$ cat config.mk
export PLATFORM = ihp-sg13g2
export DESIGN_NAME = mmio_bus_router_flat
export DESIGN_NICKNAME = d
export VERILOG_FILES = /design/src/rtl/mmio_bus_router_pkg.sv /design/src/rtl/mmio_bus_router_if.sv /design/src/rtl/mmio_addr_decode.sv /design/src/rtl/mmio_bus_router.sv /design/src/flat_wrapper.sv
export SDC_FILE = /design/constraint.sdc
export NUM_CORES = 1
export LEC_CHECK = 0
export BUFFER_PORTS_ARGS = -buffer_cell sg13g2_buf_2
export CORE_ASPECT_RATIO = 1.75
export CORE_UTILIZATION = 42
export CTS_CLUSTER_SIZE = 8
export DETAILED_ROUTE_END_ITERATION = 16
export PLACE_DENSITY_LB_ADDON = 0.25
export SKIP_CTS_REPAIR_TIMING = 1
export SYNTH_ARGS = -nofsm -noshare
export SYNTH_HDL_FRONTEND = slang
export SYNTH_SLANG_ARGS = --single-unit
$ cat constraint.sdc
create_clock -name iCpuClock -period 2.37 [get_ports iCpuClock]
set_clock_uncertainty 0.15 [all_clocks]
set_input_delay 0.1185 -clock iCpuClock [delete_from_list [all_inputs] [get_ports iCpuClock]]
set_output_delay 0.1185 -clock iCpuClock [all_outputs]
set_load 0.02 [all_outputs]
$ cat src/rtl/mmio_bus_router_pkg.sv
// Shared types and constants for the MMIO bus router and its decoder.
package mmio_pkg;

  typedef enum logic [1:0] {
    IDLE   = 2'd0,
    ACCESS = 2'd1,
    RESP   = 2'd2
  } mmioStateT;

  localparam logic [31:0] DEFAULT_BASE_ADDR = 32'hFFFF_FC00;

  // Fixed channel slots of the standard board map
  localparam int unsigned CH_LED    = 0;
  localparam int unsigned CH_SWITCH = 1;
  localparam int unsigned CH_TUBE   = 2;
  localparam int unsigned CH_UART   = 3;

  // Index width for n items, never below one bit
  function automatic int unsigned idxWidth(input int unsigned n);
    return (n > 1) ? $clog2(n) : 1;
  endfunction

endpackage

$ cat src/rtl/mmio_bus_router_if.sv
// CPU-side request/response and channel-side strobe bundle of the router.
interface mmio_bus_router_if #(
  parameter int unsigned N_CH      = 4,
  parameter int unsigned ADDR_W    = 32,
  parameter int unsigned DATA_W    = 32,
  parameter int unsigned CH_ADDR_W = 4
);
  logic                   iReq;
  logic                   iWrite;
  logic [ADDR_W-1:0]      iAddr;
  logic [DATA_W-1:0]      iWData;
  logic [DATA_W-1:0]      oRData;
  logic                   oReady;
  logic                   oError;
  logic                   oBusy;
  logic [7:0]             oErrCount;
  logic [N_CH-1:0]        oChSel;
  logic                   oChWrite;
  logic [CH_ADDR_W-1:0]   oChAddr;
  logic [DATA_W-1:0]      oChWData;
  logic [N_CH-1:0]        iChReady;
  logic [N_CH*DATA_W-1:0] iChRData;

  // Router side
  modport slave (
    input  iReq, iWrite, iAddr, iWData, iChReady, iChRData,
    output oRData, oReady, oError, oBusy, oErrCount,
           oChSel, oChWrite, oChAddr, oChWData
  );

  // CPU plus peripheral side
  modport master (
    output iReq, iWrite, iAddr, iWData, iChReady, iChRData,
    input  oRData, oReady, oError, oBusy, oErrCount,
           oChSel, oChWrite, oChAddr, oChWData
  );
endinterface

$ cat src/rtl/mmio_addr_decode.sv
// Combinational IO-window decode: region hit, channel index and byte offset.
module mmio_addr_decode
  import mmio_pkg::*;
#(
  parameter int unsigned       N_CH      = 4,
  parameter int unsigned       ADDR_W    = 32,
  parameter int unsigned       CH_ADDR_W = 4,
  parameter logic [ADDR_W-1:0] BASE_ADDR = ADDR_W'(DEFAULT_BASE_ADDR),
  parameter int unsigned       IDX_W     = idxWidth(N_CH)
) (
  input  logic [ADDR_W-1:0]    iAddr,
  output logic                 oHit_c,
  output logic [IDX_W-1:0]     oIdx_c,
  output logic [CH_ADDR_W-1:0] oOffset_c
);
  localparam int unsigned TAG_LSB = CH_ADDR_W + IDX_W;
  localparam int unsigned IDXC_W  = IDX_W + 1;

  // Region tag must match and the index must name an existing channel
  always_comb begin
    oIdx_c    = iAddr[CH_ADDR_W +: IDX_W];
    oOffset_c = iAddr[CH_ADDR_W-1:0];
    oHit_c    = (iAddr[ADDR_W-1:TAG_LSB] == BASE_ADDR[ADDR_W-1:TAG_LSB]) &&
                ({1'b0, oIdx_c} < IDXC_W'(N_CH));
  end

endmodule

$ cat src/rtl/mmio_bus_router.sv
// Address-decoded MMIO router: one CPU data port fanned out to N_CH channels
// with per-access ready handshake, timeout and saturating error count.
module mmio_bus_router
  import mmio_pkg::*;
#(
  parameter int unsigned       N_CH      = 4,
  parameter int unsigned       ADDR_W    = 32,
  parameter int unsigned       DATA_W    = 32,
  parameter int unsigned       CH_ADDR_W = 4,
  parameter logic [ADDR_W-1:0] BASE_ADDR = ADDR_W'(DEFAULT_BASE_ADDR),
  parameter int unsigned       TIMEOUT   = 8
) (
  input logic               iCpuClock,
  input logic               iCpuReset,
  mmio_bus_router_if.slave  bus
);
  localparam int unsigned IDX_W = idxWidth(N_CH);
  localparam int unsigned CNT_W = idxWidth(TIMEOUT);

  mmioStateT            state, stateNext;
  logic [IDX_W-1:0]     idxQ, idxNext;
  logic [CNT_W-1:0]     waitCnt, waitCntNext;
  logic [DATA_W-1:0]    rDataQ, rDataNext;
  logic                 readyQ, readyNext;
  logic                 errorQ, errorNext;
  logic                 busyQ, busyNext;
  logic [7:0]           errCountQ, errCountNext;
  logic [N_CH-1:0]      chSelQ, chSelNext;
  logic                 chWriteQ, chWriteNext;
  logic [CH_ADDR_W-1:0] chAddrQ, chAddrNext;
  logic [DATA_W-1:0]    chWDataQ, chWDataNext;

  logic                 decHit_c;
  logic [IDX_W-1:0]     decIdx_c;
  logic [CH_ADDR_W-1:0] decOffset_c;
  logic                 selReady_c;
  logic [DATA_W-1:0]    selData_c;

  mmio_addr_decode #(
    .N_CH      (N_CH),
    .ADDR_W    (ADDR_W),
    .CH_ADDR_W (CH_ADDR_W),
    .BASE_ADDR (BASE_ADDR),
    .IDX_W     (IDX_W)
  ) u_decode (
    .iAddr     (bus.iAddr),
    .oHit_c    (decHit_c),
    .oIdx_c    (decIdx_c),
    .oOffset_c (decOffset_c)
  );

  // Ready and read data of the latched channel; other channels are ignored
  always_comb begin
    selReady_c = 1'b0;
    selData_c  = '0;
    for (int k = 0; k < int'(N_CH); k++) begin
      if (idxQ == IDX_W'(k)) begin
        selReady_c = bus.iChReady[k];
        selData_c  = bus.iChRData[k*DATA_W +: DATA_W];
      end
    end
  end

  // Next state and next values of every registered output
  always_comb begin
    stateNext    = state;
    idxNext      = idxQ;
    waitCntNext  = waitCnt;
    rDataNext    = '0;
    errorNext    = 1'b0;
    errCountNext = errCountQ;
    chWriteNext  = chWriteQ;
    chAddrNext   = chAddrQ;
    chWDataNext  = chWDataQ;

    case (state)
      IDLE: begin
        if (bus.iReq) begin
          if (decHit_c) begin
            stateNext   = ACCESS;
            idxNext     = decIdx_c;
            waitCntNext = '0;
            chWriteNext = bus.iWrite;
            chAddrNext  = decOffset_c;
            chWDataNext = bus.iWData;
          end else begin
            stateNext = RESP;
            errorNext = 1'b1;
          end
        end
      end
      ACCESS: begin
        if (selReady_c) begin
          stateNext = RESP;
          rDataNext = chWriteQ ? '0 : selData_c;
        end else if (waitCnt == CNT_W'(TIMEOUT - 1)) begin
          stateNext = RESP;
          errorNext = 1'b1;
        end else begin
          waitCntNext = waitCnt + 1'b1;
        end
      end
      RESP:    stateNext = IDLE;
      default: stateNext = IDLE;
    endcase

    readyNext = (stateNext == RESP);
    busyNext  = (stateNext != IDLE);
    chSelNext = (stateNext == ACCESS) ? (N_CH'(1) << idxNext) : '0;
    if (readyNext && errorNext && (errCountQ != 8'hFF)) begin
      errCountNext = errCountQ + 8'd1;
    end
  end

  // State and output registers; reset aborts any transfer in flight
  always_ff @(posedge iCpuClock or negedge iCpuReset) begin
    if (!iCpuReset) begin
      state     <= IDLE;
      idxQ      <= '0;
      waitCnt   <= '0;
      rDataQ    <= '0;
      readyQ    <= 1'b0;
      errorQ    <= 1'b0;
      busyQ     <= 1'b0;
      errCountQ <= '0;
      chSelQ    <= '0;
      chWriteQ  <= 1'b0;
      chAddrQ   <= '0;
      chWDataQ  <= '0;
    end else begin
      state     <= stateNext;
      idxQ      <= idxNext;
      waitCnt   <= waitCntNext;
      rDataQ    <= rDataNext;
      readyQ    <= readyNext;
      errorQ    <= errorNext;
      busyQ     <= busyNext;
      errCountQ <= errCountNext;
      chSelQ    <= chSelNext;
      chWriteQ  <= chWriteNext;
      chAddrQ   <= chAddrNext;
      chWDataQ  <= chWDataNext;
    end
  end

  assign bus.oRData    = rDataQ;
  assign bus.oReady    = readyQ;
  assign bus.oError    = errorQ;
  assign bus.oBusy     = busyQ;
  assign bus.oErrCount = errCountQ;
  assign bus.oChSel    = chSelQ;
  assign bus.oChWrite  = chWriteQ;
  assign bus.oChAddr   = chAddrQ;
  assign bus.oChWData  = chWDataQ;

endmodule
$ cat src/flat_wrapper.sv
// flat-port wrapper written by rule: the top's interface ports become plain ports
module mmio_bus_router_flat import mmio_pkg::*;
#(
  parameter int unsigned       N_CH      = 4,
  parameter int unsigned       ADDR_W    = 32,
  parameter int unsigned       DATA_W    = 32,
  parameter int unsigned       CH_ADDR_W = 4,
  parameter logic [ADDR_W-1:0] BASE_ADDR = ADDR_W'(DEFAULT_BASE_ADDR),
  parameter int unsigned       TIMEOUT   = 8
)
  (iCpuClock, iCpuReset, bus_iReq, bus_iWrite, bus_iAddr, bus_iWData, bus_iChReady, bus_iChRData, bus_oRData, bus_oReady, bus_oError, bus_oBusy, bus_oErrCount, bus_oChSel, bus_oChWrite, bus_oChAddr, bus_oChWData);
  mmio_bus_router_if #(.N_CH(N_CH), .ADDR_W(ADDR_W), .DATA_W(DATA_W), .CH_ADDR_W(CH_ADDR_W)) bus_i ();
  input logic iCpuClock;
  input logic iCpuReset;
  input wire logic [$bits(bus_i.iReq)-1:0] bus_iReq;
  input wire logic [$bits(bus_i.iWrite)-1:0] bus_iWrite;
  input wire logic [$bits(bus_i.iAddr)-1:0] bus_iAddr;
  input wire logic [$bits(bus_i.iWData)-1:0] bus_iWData;
  input wire logic [$bits(bus_i.iChReady)-1:0] bus_iChReady;
  input wire logic [$bits(bus_i.iChRData)-1:0] bus_iChRData;
  output wire logic [$bits(bus_i.oRData)-1:0] bus_oRData;
  output wire logic [$bits(bus_i.oReady)-1:0] bus_oReady;
  output wire logic [$bits(bus_i.oError)-1:0] bus_oError;
  output wire logic [$bits(bus_i.oBusy)-1:0] bus_oBusy;
  output wire logic [$bits(bus_i.oErrCount)-1:0] bus_oErrCount;
  output wire logic [$bits(bus_i.oChSel)-1:0] bus_oChSel;
  output wire logic [$bits(bus_i.oChWrite)-1:0] bus_oChWrite;
  output wire logic [$bits(bus_i.oChAddr)-1:0] bus_oChAddr;
  output wire logic [$bits(bus_i.oChWData)-1:0] bus_oChWData;
  assign bus_i.iReq = bus_iReq;
  assign bus_i.iWrite = bus_iWrite;
  assign bus_i.iAddr = bus_iAddr;
  assign bus_i.iWData = bus_iWData;
  assign bus_i.iChReady = bus_iChReady;
  assign bus_i.iChRData = bus_iChRData;
  assign bus_oRData = bus_i.oRData;
  assign bus_oReady = bus_i.oReady;
  assign bus_oError = bus_i.oError;
  assign bus_oBusy = bus_i.oBusy;
  assign bus_oErrCount = bus_i.oErrCount;
  assign bus_oChSel = bus_i.oChSel;
  assign bus_oChWrite = bus_i.oChWrite;
  assign bus_oChAddr = bus_i.oChAddr;
  assign bus_oChWData = bus_i.oChWData;
  mmio_bus_router #(.N_CH(N_CH), .ADDR_W(ADDR_W), .DATA_W(DATA_W), .CH_ADDR_W(CH_ADDR_W), .BASE_ADDR(BASE_ADDR), .TIMEOUT(TIMEOUT)) u_core (.iCpuClock(iCpuClock), .iCpuReset(iCpuReset), .bus(bus_i));
endmodule
==> results.py, run 1 <==
metrics = {
    "final_layout": {
        "nets": 895,
        "fill_cells": 706,
        "drive_gt1_share_pct": 44.1,
        "multi_input_area_um2": 2960,
        "register_area_um2": 4410,
        "syn2layout_area_growth_pct": 62.9,
        "antenna_cells": 0,
    },
    "clock_network": {
        "clk_latency_ns": 0.29,
        "cts_num_sinks": 90,
        "clk_path_buf_depth": 2,
        "cts-buffers-inserted": 17,
        "clkTransAtPathRegs_ns": 0.03,
        "root_buffer": "buf_8",
        "cts_tree": "done",
        "htreeDepth": 4,
    },
    "run_status": {
        "outcome": "finished, violations left",
        "violations": "max-fanout violations",
    },
    "power_and_ir_drop": {
        "max-vdd-ir-drop_mv": 8.59,
        "p_clk_share_pct": 36.6,
        "p_switching_uw": 618,
        "p_leak_uw": 0.457,
        "p_int_uw": 3390,
        "p_sw_share_pct": 15.4,
        "p_comb_share_pct": 9.7,
        "p_per_area_nw_per_um2": 322,
        "seqPwrFrac_pct": 53.7,
    },
    "sta": {
        "maxSlewViolCount": 0,
        "drv_fanout": 1,
        "fin_ws_ns": 0.369,
        "rsz0062_at_grt": "no",
        "slew-limit-headroom_pct": 85.1,
        "hold_viol": 0,
        "period_needed_ns": 2.00,
        "setup_viol": 0,
        "fin_crit_sh_pct": 84.4,
        "tightestPinTransition_ns": 0.374,
        "fmax_mhz": 500,
        "fin_tns_setup_ns": 0,
    },
    "routing": {
        "vias_per_cell": 5.39,
        "drt-total-wl_um": 22100,
        "vias": 3770,
        "wl_metal3_um": 9200,
        "wire_per_inst_um": 31.7,
        "drt_iter0_markers": 167,
        "drt_first_pass_iters": 4,
        "ant_nets": 0,
        "wl_metal4_um": 377,
        "wl_metal2_um": 12500,
        "drc": 0,
    },
    "placement": {
        "portBuffers": 283,
        "place_congestion": 0.654,
        "place_ws_ns": 0.563,
        "hpwlAfterDp_um": 17000,
    },
    "worst_setup_path": {
        "r2r_slack_ns": 0.37,
        "critPathKind": "reg -> reg",
        "crit_arrival_ns": 2.02,
        "startpoint_type": "register",
        "path_max_fanout": 8,
        "crit_path_end_kind": "register",
        "worst_ep_required_time_ns": 2.39,
    },
    "grt": {
        "grt_util_metal4_pct": 0,
        "grt_pass1_wl_um": 29000,
        "grt.metal2_usage_pct": 24.1,
        "grt_pass1_vias": 3760,
        "antenna_found_initial": 0,
        "metal3_usage_pct": 14.0,
        "grt_use_total_pct": 9.19,
        "grt_overflow_total": 0,
        "grt_busiest_layer": "Metal2",
        "grt_start_max_net_pins": 17,
    },
    "floorplan": {
        "die_y_um": 213,
        "core-area_um2": 17600,
        "rows": 46,
        "start_util_pct": 43.4,
        "chipWidth_um": 137,
        "num_io_pins": 284,
        "design.die.area_um2": 29200,
        "tap_cells": 0,
    },
    "synthesis": {
        "synth-seq-area-share_pct": 57.7,
        "syn_nets": 487,
        "yosysUniqueCellTypes": 30,
        "yosys_register_bits": 90,
        "yosys_warnings": 1,
        "syn-cell-area_um2": 7630,
        "syn_inst": 287,
        "ys.flop_type": "dfrbpq_1",
        "avgSynthCellArea_um2": 26.6,
    },
    "flow_run": {
        "cap_violations": 0,
    },
    "worst_hold_path": {
        "hold_class": "in -> reg",
    },
}
-- worst max-delay path, cell delays in order, from the launching register on --
cell	delay [ns]
dfrbpq_1	0.26
buf_1	0.27
buf_1	0.27
buf_1	0.29
mux4_1	0.19
dlygate4sd3_1	0.39
nor2b_1	0.08
-- routing by layer --
metal | share of wire (%) | vias to the layer above
Metal1 | - | 1979
Metal2 | 57 | 1719
Metal4 | 1.7 | 4
Metal3 | 42 | 68
Metal5 | 0.11 | -
-- synth_stat cells (2+ instances only) --
master | instances | area share, %
a21oi_1 | 3 | 0.36
and2_1 | 3 | 0.36
and4_1 | 4 | 0.76
buf_1 | 8 | 0.76
buf_2 | 3 | 0.36
buf_8 | 6 | 1.9
dfrbpq_1 | 90 | 58
inv_1 | 7 | 0.50
mux2_1 | 39 | 9.3
mux4_1 | 33 | 16
nand2_1 | 12 | 1.1
nand2b_1 | 2 | 0.24
nand3_1 | 5 | 0.59
nand3b_1 | 3 | 0.50
nand4_1 | 2 | 0.29
nor2_1 | 6 | 0.57
nor2_2 | 2 | 0.29
nor2b_1 | 35 | 4.2
nor3_1 | 2 | 0.24
o21ai_1 | 8 | 0.95
xnor2_1 | 2 | 0.38
xor2_1 | 4 | 0.76
-- layout by cell type, fill, tap and decap left out, types with 3 or more instances in the layout --
master,synthesis,layout
a21oi_1,3,3
and2_1,3,3
and4_1,4,4
buf_1,8,35
buf_16,0,16
buf_2,3,285
dfrbpq_1,90,90
dlygate4sd3_1,0,86
inv_1,7,13
mux2_1,39,39
mux4_1,33,33
nand2_1,12,12
nand3_1,5,5
nand3b_1,3,3
nor2_1,6,6
nor2b_1,35,35
o21ai_1,8,8
xor2_1,4,4
-- sequential cells by signal, summed over array words and instances, names as in the netlist --
register              flops
u_core.bus.oChWData      32
u_core.bus.oRData        32
u_core.bus.oErrCount      8
u_core.bus.oChAddr        4
u_core.bus.oChSel         4
u_core.waitCnt            3
u_core.idxQ               2
u_core.bus.oBusy          1
u_core.bus.oChWrite       1
u_core.bus.oError         1
u_core.bus.oReady         1
u_core.state              1
-- cells by family after synthesis --
| logic type | count (synthesis) | share of synthesized area [%] |
|---|---|---|
| AO/OA/AOI/OAI | 13 | 1.64 |
| XOR/XNOR | 6 | 1.14 |
| flip-flops | 90 | 57.7 |
| buffers and inverters | 24 | 3.47 |
| AND/OR/NAND/NOR | 82 | 10.3 |
| multiplexers | 72 | 25.7 |
-- power by group through the flow --
stage          registers (uW)  logic (uW)  clock network [uW]
6_report                 2150         391                1470
5_1_grt                  2160         415                1550
4_1_cts                  2150         304                1490
3_5_place_dp             2170         303                   0
3_3_place_gp             2170         296                   0
2_1_floorplan            2200        86.0                   0
-- final timing paths --
kind,depth (start not counted),startpoint,end
min,3,bus_iChRData[11],u_core.bus.oRData[11]$_DFF_PN0_
min reg2reg,1,u_core.bus.oErrCount[3]$_DFFE_PN0P_,u_core.bus.oErrCount[3]$_DFFE_PN0P_
max reg2reg,6,u_core.idxQ[0]$_DFF_PN0_,u_core.bus.oRData[1]$_DFF_PN0_
max in group asynchronous,5,iCpuReset,u_core.bus.oRData[30]$_DFF_PN0_
max,6,u_core.idxQ[0]$_DFF_PN0_,u_core.bus.oRData[1]$_DFF_PN0_
min in group asynchronous,2,iCpuReset,u_core.bus.oChWrite$_DFFE_PN0P_
-- final cells by class --
| cell class | count | area share (%) |
|---|---|---|
| Clock buffer | 17 | 6.03 |
| Clock inverter | 6 | 0.263 |
| Inverter | 7 | 0.306 |
| Multi-Input combinational cell | 173 | 23.8 |
| Sequential cell | 90 | 35.5 |
| Timing Repair Buffer | 406 | 34.1 |
-- stage by stage --
stage / util (%) / power, uW / cells / hold WS, ns / instance area [um2]
finish: 70.6 / 4010 / 699 / 0.00104 / 12400
floorplan: - / 2280 / 287 / 0.0499 / 7640
detailed placement: 58.2 / 2470 / 590 / 0.140 / 10200
CTS: 62.6 / 3940 / 613 / -0.155 / 11000
global route: 70.6 / 4120 / 699 / -0.00130 / 12400
global placement: 58.2 / 2460 / 590 / 0.129 / 10200
No activity file was read; power rests on OpenSTA's default activity.
==> run 2, diff against run 1 <==
--- a/config.mk
+++ b/config.mk
@@ -7,7 +7,7 @@
 export LEC_CHECK = 0
 export BUFFER_PORTS_ARGS = -buffer_cell sg13g2_buf_2
 export CORE_ASPECT_RATIO = 1.75
-export CORE_UTILIZATION = 42
+export CORE_UTILIZATION = 41
 export CTS_CLUSTER_SIZE = 8
 export DETAILED_ROUTE_END_ITERATION = 16
 export PLACE_DENSITY_LB_ADDON = 0.25
==> constraint.sdc (replaced) <==
create_clock -name iCpuClock -period 1.8 [get_ports iCpuClock]
set_clock_uncertainty 0.15 [all_clocks]
set_input_delay 0.09 -clock iCpuClock [delete_from_list [all_inputs] [get_ports iCpuClock]]
set_output_delay 0.09 -clock iCpuClock [all_outputs]
set_load 0.02 [all_outputs]
==> results.py, run 2 (synthesis results as in run 1) <==
metrics = {
    "run_status": {
        "outcome": "finished, violations left",
        "violations": "negative hold slack, max-fanout violations",
    },
    "grt": {
        "grt_overflow_total": 0,
        "grt_use_total_pct": 9.46,
        "antenna_found_initial": 0,
        "grt_pass1_vias": 3852,
        "grt_pass1_wl_um": 29600,
        "grt_start_max_net_pins": 17,
    },
    "sta": {
        "fin_hold_ws_ns": -0.0177,
        "fmax_mhz": 591,
        "fin_crit_sh_pct": 94.0,
        "drv_fanout": 1,
        "tightestPinTransition_ns": 0.391,
        "maxSlewViolCount": 0,
        "fin_tns_setup_ns": 0,
        "rsz0062_at_grt": "no",
        "period_needed_ns": 1.69,
        "slew-limit-headroom_pct": 84.4,
        "setup_viol": 0,
        "hold_viol": 9,
    },
    "placement": {
        "place_inst": 597,
        "place_congestion": 0.721,
        "hpwlAfterDp_um": 17700,
        "portBuffers": 283,
    },
    "clock_network": {
        "cts-buffers-inserted": 17,
        "root_buffer": "buf_8",
        "clk_path_buf_depth": 2,
        "cts_tree": "done",
        "htreeDepth": 4,
        "cts_num_sinks": 90,
        "clkTransAtPathRegs_ns": 0.03,
        "clk_latency_ns": 0.29,
    },
    "worst_hold_path": {
        "hold_class": "in -> reg",
    },
    "flow_run": {
        "cap_violations": 0,
    },
    "worst_setup_path": {
        "startpoint_type": "register",
        "critPathKind": "reg -> reg",
        "path_max_fanout": 8,
        "r2r_slack_ns": 0.11,
        "worst_ep_required_time_ns": 1.83,
        "crit_arrival_ns": 1.72,
        "crit_top_cell": "buf_1",
        "crit_slowest_cell": "dlygate4sd3_1",
        "crit_path_end_kind": "register",
        "worst_path_largest_cell_delay_ns": 0.38,
        "crit_chain": "buf_1 -> buf_1 -> mux4_1 -> dlygate4sd3_1 -> nor2b_1",
    },
    "routing": {
        "vias": 4264,
        "drt_iter0_markers": 205,
        "vias_per_cell": 5.72,
        "drc": 0,
        "drt-total-wl_um": 25900,
        "ant_nets": 0,
        "drt_first_pass_iters": 4,
        "wire_per_inst_um": 34.7,
    },
    "power_and_ir_drop": {
        "power_uw": 5360,
        "p_leak_uw": 0.475,
        "p_per_area_nw_per_um2": 407,
        "max-vdd-ir-drop_mv": 6.52,
    },
    "final_layout": {
        "layout_commonest_cell": "buf_2",
        "antenna_cells": 0,
        "syn2layout_area_growth_pct": 72.3,
        "drive_gt1_share_pct": 41.7,
        "instances_no_fill": 745,
        "layout_common_cells": "buf_2 (286), dlygate4sd3_1 (125), dfrbpq_1 (90)",
        "nets": 941,
    },
    "floorplan": {
        "chipWidth_um": 138,
        "tap_cells": 0,
        "die_y_um": 216,
        "rows": 47,
        "num_io_pins": 284,
        "core-area_um2": 18200,
        "design.die.area_um2": 29800,
        "start_util_pct": 41.8,
    },
}
-- run 2: report_power, final --
part	internal, uW	switching [uW]
Sequential	2790	41.3
Combinational	379	209
Clock	1340	600
-- run 2: worst max-delay path: cells and delay by family (launching register included) --
kind | cells | cell delay, ns
buffers and inverters | 3 | 0.87
DFF | 1 | 0.20
muxes | 1 | 0.28
and+or+nand+nor | 1 | 0.07
-- run 2: stage by stage --
stage	utilization [%]	instance area [um2]	hold slack, ns	worst slack (ns)
floorplan	-	7640	0.0214	0.452
global placement	56.6	10300	0.116	0.217
detailed placement	56.6	10300	0.114	0.178
CTS	60.9	11100	-0.209	0.287
global route	72.1	13200	-0.0503	0.00715
finish	72.1	13200	-0.0177	0.108
-- run 2: per-layer routing --
| metal | vias up | global-route usage, % | wire [um] |
|---|---|---|---|
| Metal3 | 151 | 15.2 | 11300 |
| Metal1 | 2076 | - | - |
| Metal2 | 2037 | 23.7 | 13200 |
| Metal5 | - | 0 | 0 |
| Metal4 | 0 | 0.112 | 1310 |
-- run 2: path summary, 6_finish.rpt --
| path | cells past startpoint | start | end |
|---|---|---|---|
| setup reg to reg | 5 | u_core.idxQ[0]$_DFF_PN0_ | u_core.bus.oRData[19]$_DFF_PN0_ |
| setup / recovery | 5 | u_core.idxQ[0]$_DFF_PN0_ | u_core.bus.oRData[19]$_DFF_PN0_ |
| hold / removal | 3 | bus_iChRData[89] | u_core.bus.oRData[25]$_DFF_PN0_ |
| max in group asynchronous | 4 | iCpuReset | u_core.bus.oErrCount[1]$_DFFE_PN0P_ |
| min in group asynchronous | 2 | iCpuReset | u_core.bus.oChAddr[3]$_DFFE_PN0P_ |
| hold reg to reg | 1 | u_core.bus.oErrCount[5]$_DFFE_PN0P_ | u_core.bus.oErrCount[5]$_DFFE_PN0P_ |
-- run 2: final cells by class --
type                       count  area (um2)
clock buffer                  17         749
inverter                       7        38.1
sequential                    90        4410
clock inverter                 6        32.7
multi-input combinational    173        2960
timing repair buffer         452        4970
fill                         674        5090
==> run 3, diff against run 2 <==
--- a/config.mk
+++ b/config.mk
@@ -7,7 +7,7 @@
 export LEC_CHECK = 0
 export BUFFER_PORTS_ARGS = -buffer_cell sg13g2_buf_2
 export CORE_ASPECT_RATIO = 1.75
-export CORE_UTILIZATION = 41
+export CORE_UTILIZATION = 42
 export CTS_CLUSTER_SIZE = 8
 export DETAILED_ROUTE_END_ITERATION = 16
 export PLACE_DENSITY_LB_ADDON = 0.25
==> constraint.sdc (replaced) <==
create_clock -name iCpuClock -period 1.98 [get_ports iCpuClock]
set_clock_uncertainty 0.15 [all_clocks]
set_input_delay 0.099 -clock iCpuClock [delete_from_list [all_inputs] [get_ports iCpuClock]]
set_output_delay 0.099 -clock iCpuClock [all_outputs]
set_load 0.01 [all_outputs]
==> results.py, run 3 (synthesis results as in run 1) <==
metrics = {
    "worst_setup_path": {
        "startpoint_type": "register",
        "path_max_fanout": 8,
        "crit_path_end_kind": "register",
        "worst_ep_required_time_ns": 2.00,
        "crit_arrival_ns": 1.96,
        "critPathKind": "reg -> reg",
    },
    "clock_network": {
        "cts-buffers-inserted": 17,
        "cts_tree": "done",
        "clk_path_buf_depth": 2,
        "clkTransAtPathRegs_ns": 0.03,
        "htreeDepth": 4,
        "cts_num_sinks": 90,
        "root_buffer": "buf_8",
        "clk_latency_ns": 0.29,
    },
    "final_layout": {
        "layout_common_cells": "buf_2 (286), dlygate4sd3_1 (104), dfrbpq_1 (90)",
        "syn2layout_area_growth_pct": 66.8,
        "antenna_cells": 0,
        "finish.utilization_pct": 72.3,
        "layout_commonest_cell": "buf_2",
        "drive_gt1_share_pct": 43.6,
        "nets": 911,
        "instances_no_fill": 715,
    },
    "sta": {
        "hold_viol": 0,
        "slew-limit-headroom_pct": 85.1,
        "tightestPinTransition_ns": 0.373,
        "maxSlewViolCount": 0,
        "period_needed_ns": 1.94,
        "drv_fanout": 1,
        "fin_crit_sh_pct": 97.9,
        "fmax_mhz": 516,
        "setup_viol": 0,
    },
    "routing": {
        "wl_metal4_um": 397,
        "wl_metal3_um": 9620,
        "drt_first_pass_iters": 4,
        "wire_per_inst_um": 31.8,
        "drc": 0,
        "ant_nets": 0,
        "drt_iter0_markers": 199,
        "wl_metal2_um": 12700,
        "vias_per_cell": 5.41,
        "drt-total-wl_um": 22800,
        "top_layer_used": "Metal4",
        "vias": 3869,
    },
    "flow_run": {
        "cap_violations": 0,
    },
    "floorplan": {
        "rows": 46,
        "die_y_um": 213,
        "tap_cells": 0,
        "start_util_pct": 43.4,
        "core-area_um2": 17600,
        "design.die.area_um2": 29200,
        "num_io_pins": 284,
        "chipWidth_um": 137,
    },
    "grt": {
        "antenna_found_initial": 0,
        "grt_pass1_wl_um": 28700,
        "grt_pass1_vias": 3792,
        "grt_use_total_pct": 9.14,
        "grt_start_max_net_pins": 17,
        "grt_overflow_total": 0,
    },
    "power_and_ir_drop": {
        "max-vdd-ir-drop_mv": 6.34,
        "p_leak_uw": 0.442,
        "p_per_area_nw_per_um2": 377,
    },
    "placement": {
        "place_congestion": 0.680,
        "hpwlAfterDp_um": 17000,
        "place_inst": 588,
        "portBuffers": 283,
    },
    "worst_hold_path": {
        "hold_class": "in -> reg",
    },
    "run_status": {
        "violations": "max-fanout violations",
        "outcome": "finished, violations left",
    },
}
==> run 3: final cells by class <==
type	count	area, um2
clock buffers	17	749
multi-input cells	173	2960
clock inverters	6	32.7
repair buffers	422	4550
flip-flops and latches	90	4410
inverters	7	38.1
fillers	698	4870
==> run 3: critical path: stages (launching register included) <==
cell	delay, ns
dfrbpq_1	0.28
buf_1	0.25
buf_1	0.37
mux4_1	0.31
dlygate4sd3_1	0.38
nor2b_1	0.07
==> run 3: final timing paths <==
kind                                                       end                                start  cells past startpoint  slack [ns]
setup / recovery               u_core.bus.oRData[19]$_DFF_PN0_             u_core.idxQ[0]$_DFF_PN0_                      5        0.04
hold / removal                 u_core.bus.oRData[27]$_DFF_PN0_                     bus_iChRData[91]                      3       0.009
setup reg to reg               u_core.bus.oRData[19]$_DFF_PN0_             u_core.idxQ[0]$_DFF_PN0_                      5        0.04
hold reg to reg            u_core.bus.oErrCount[3]$_DFFE_PN0P_  u_core.bus.oErrCount[3]$_DFFE_PN0P_                      1        0.14
max in group asynchronous        u_core.waitCnt[2]$_DFFE_PN0P_                            iCpuReset                      4        0.87
min in group asynchronous  u_core.bus.oChWData[16]$_DFFE_PN0P_                            iCpuReset                      2        0.26
==> run 3: per-stage QoR <==
| stage | TNS, ns | setup slack (ns) | power [uW] | area [um2] | hold WS, ns |
|---|---|---|---|---|---|
| after floorplan | 0 | 0.633 | 2710 | 7640 | 0.0304 |
| after global placement | 0 | 0.294 | 2930 | 10300 | 0.127 |
| after detailed placement | 0 | 0.239 | 2940 | 10300 | 0.133 |
| after CTS | 0 | 0.458 | 4700 | 11000 | -0.177 |
| after global routing | -0.135 | -0.0348 | 4930 | 12700 | 0.00436 |
| final | 0 | 0.0412 | 4810 | 12700 | 0.00869 |
==> run 3: power by group <==
part           total [uW]  switching, uW  internal, uW
sequential           2580           39.3          2540
combinational         467            147           319
clock                1760            545          1220
==> run 3: layer usage <==
metal | vias to the layer above | global-route usage, %
Metal1 | 2008 | -
Metal2 | 1777 | 23.2
Metal5 | - | 0
Metal4 | 0 | 0.193
Metal3 | 84 | 14.4
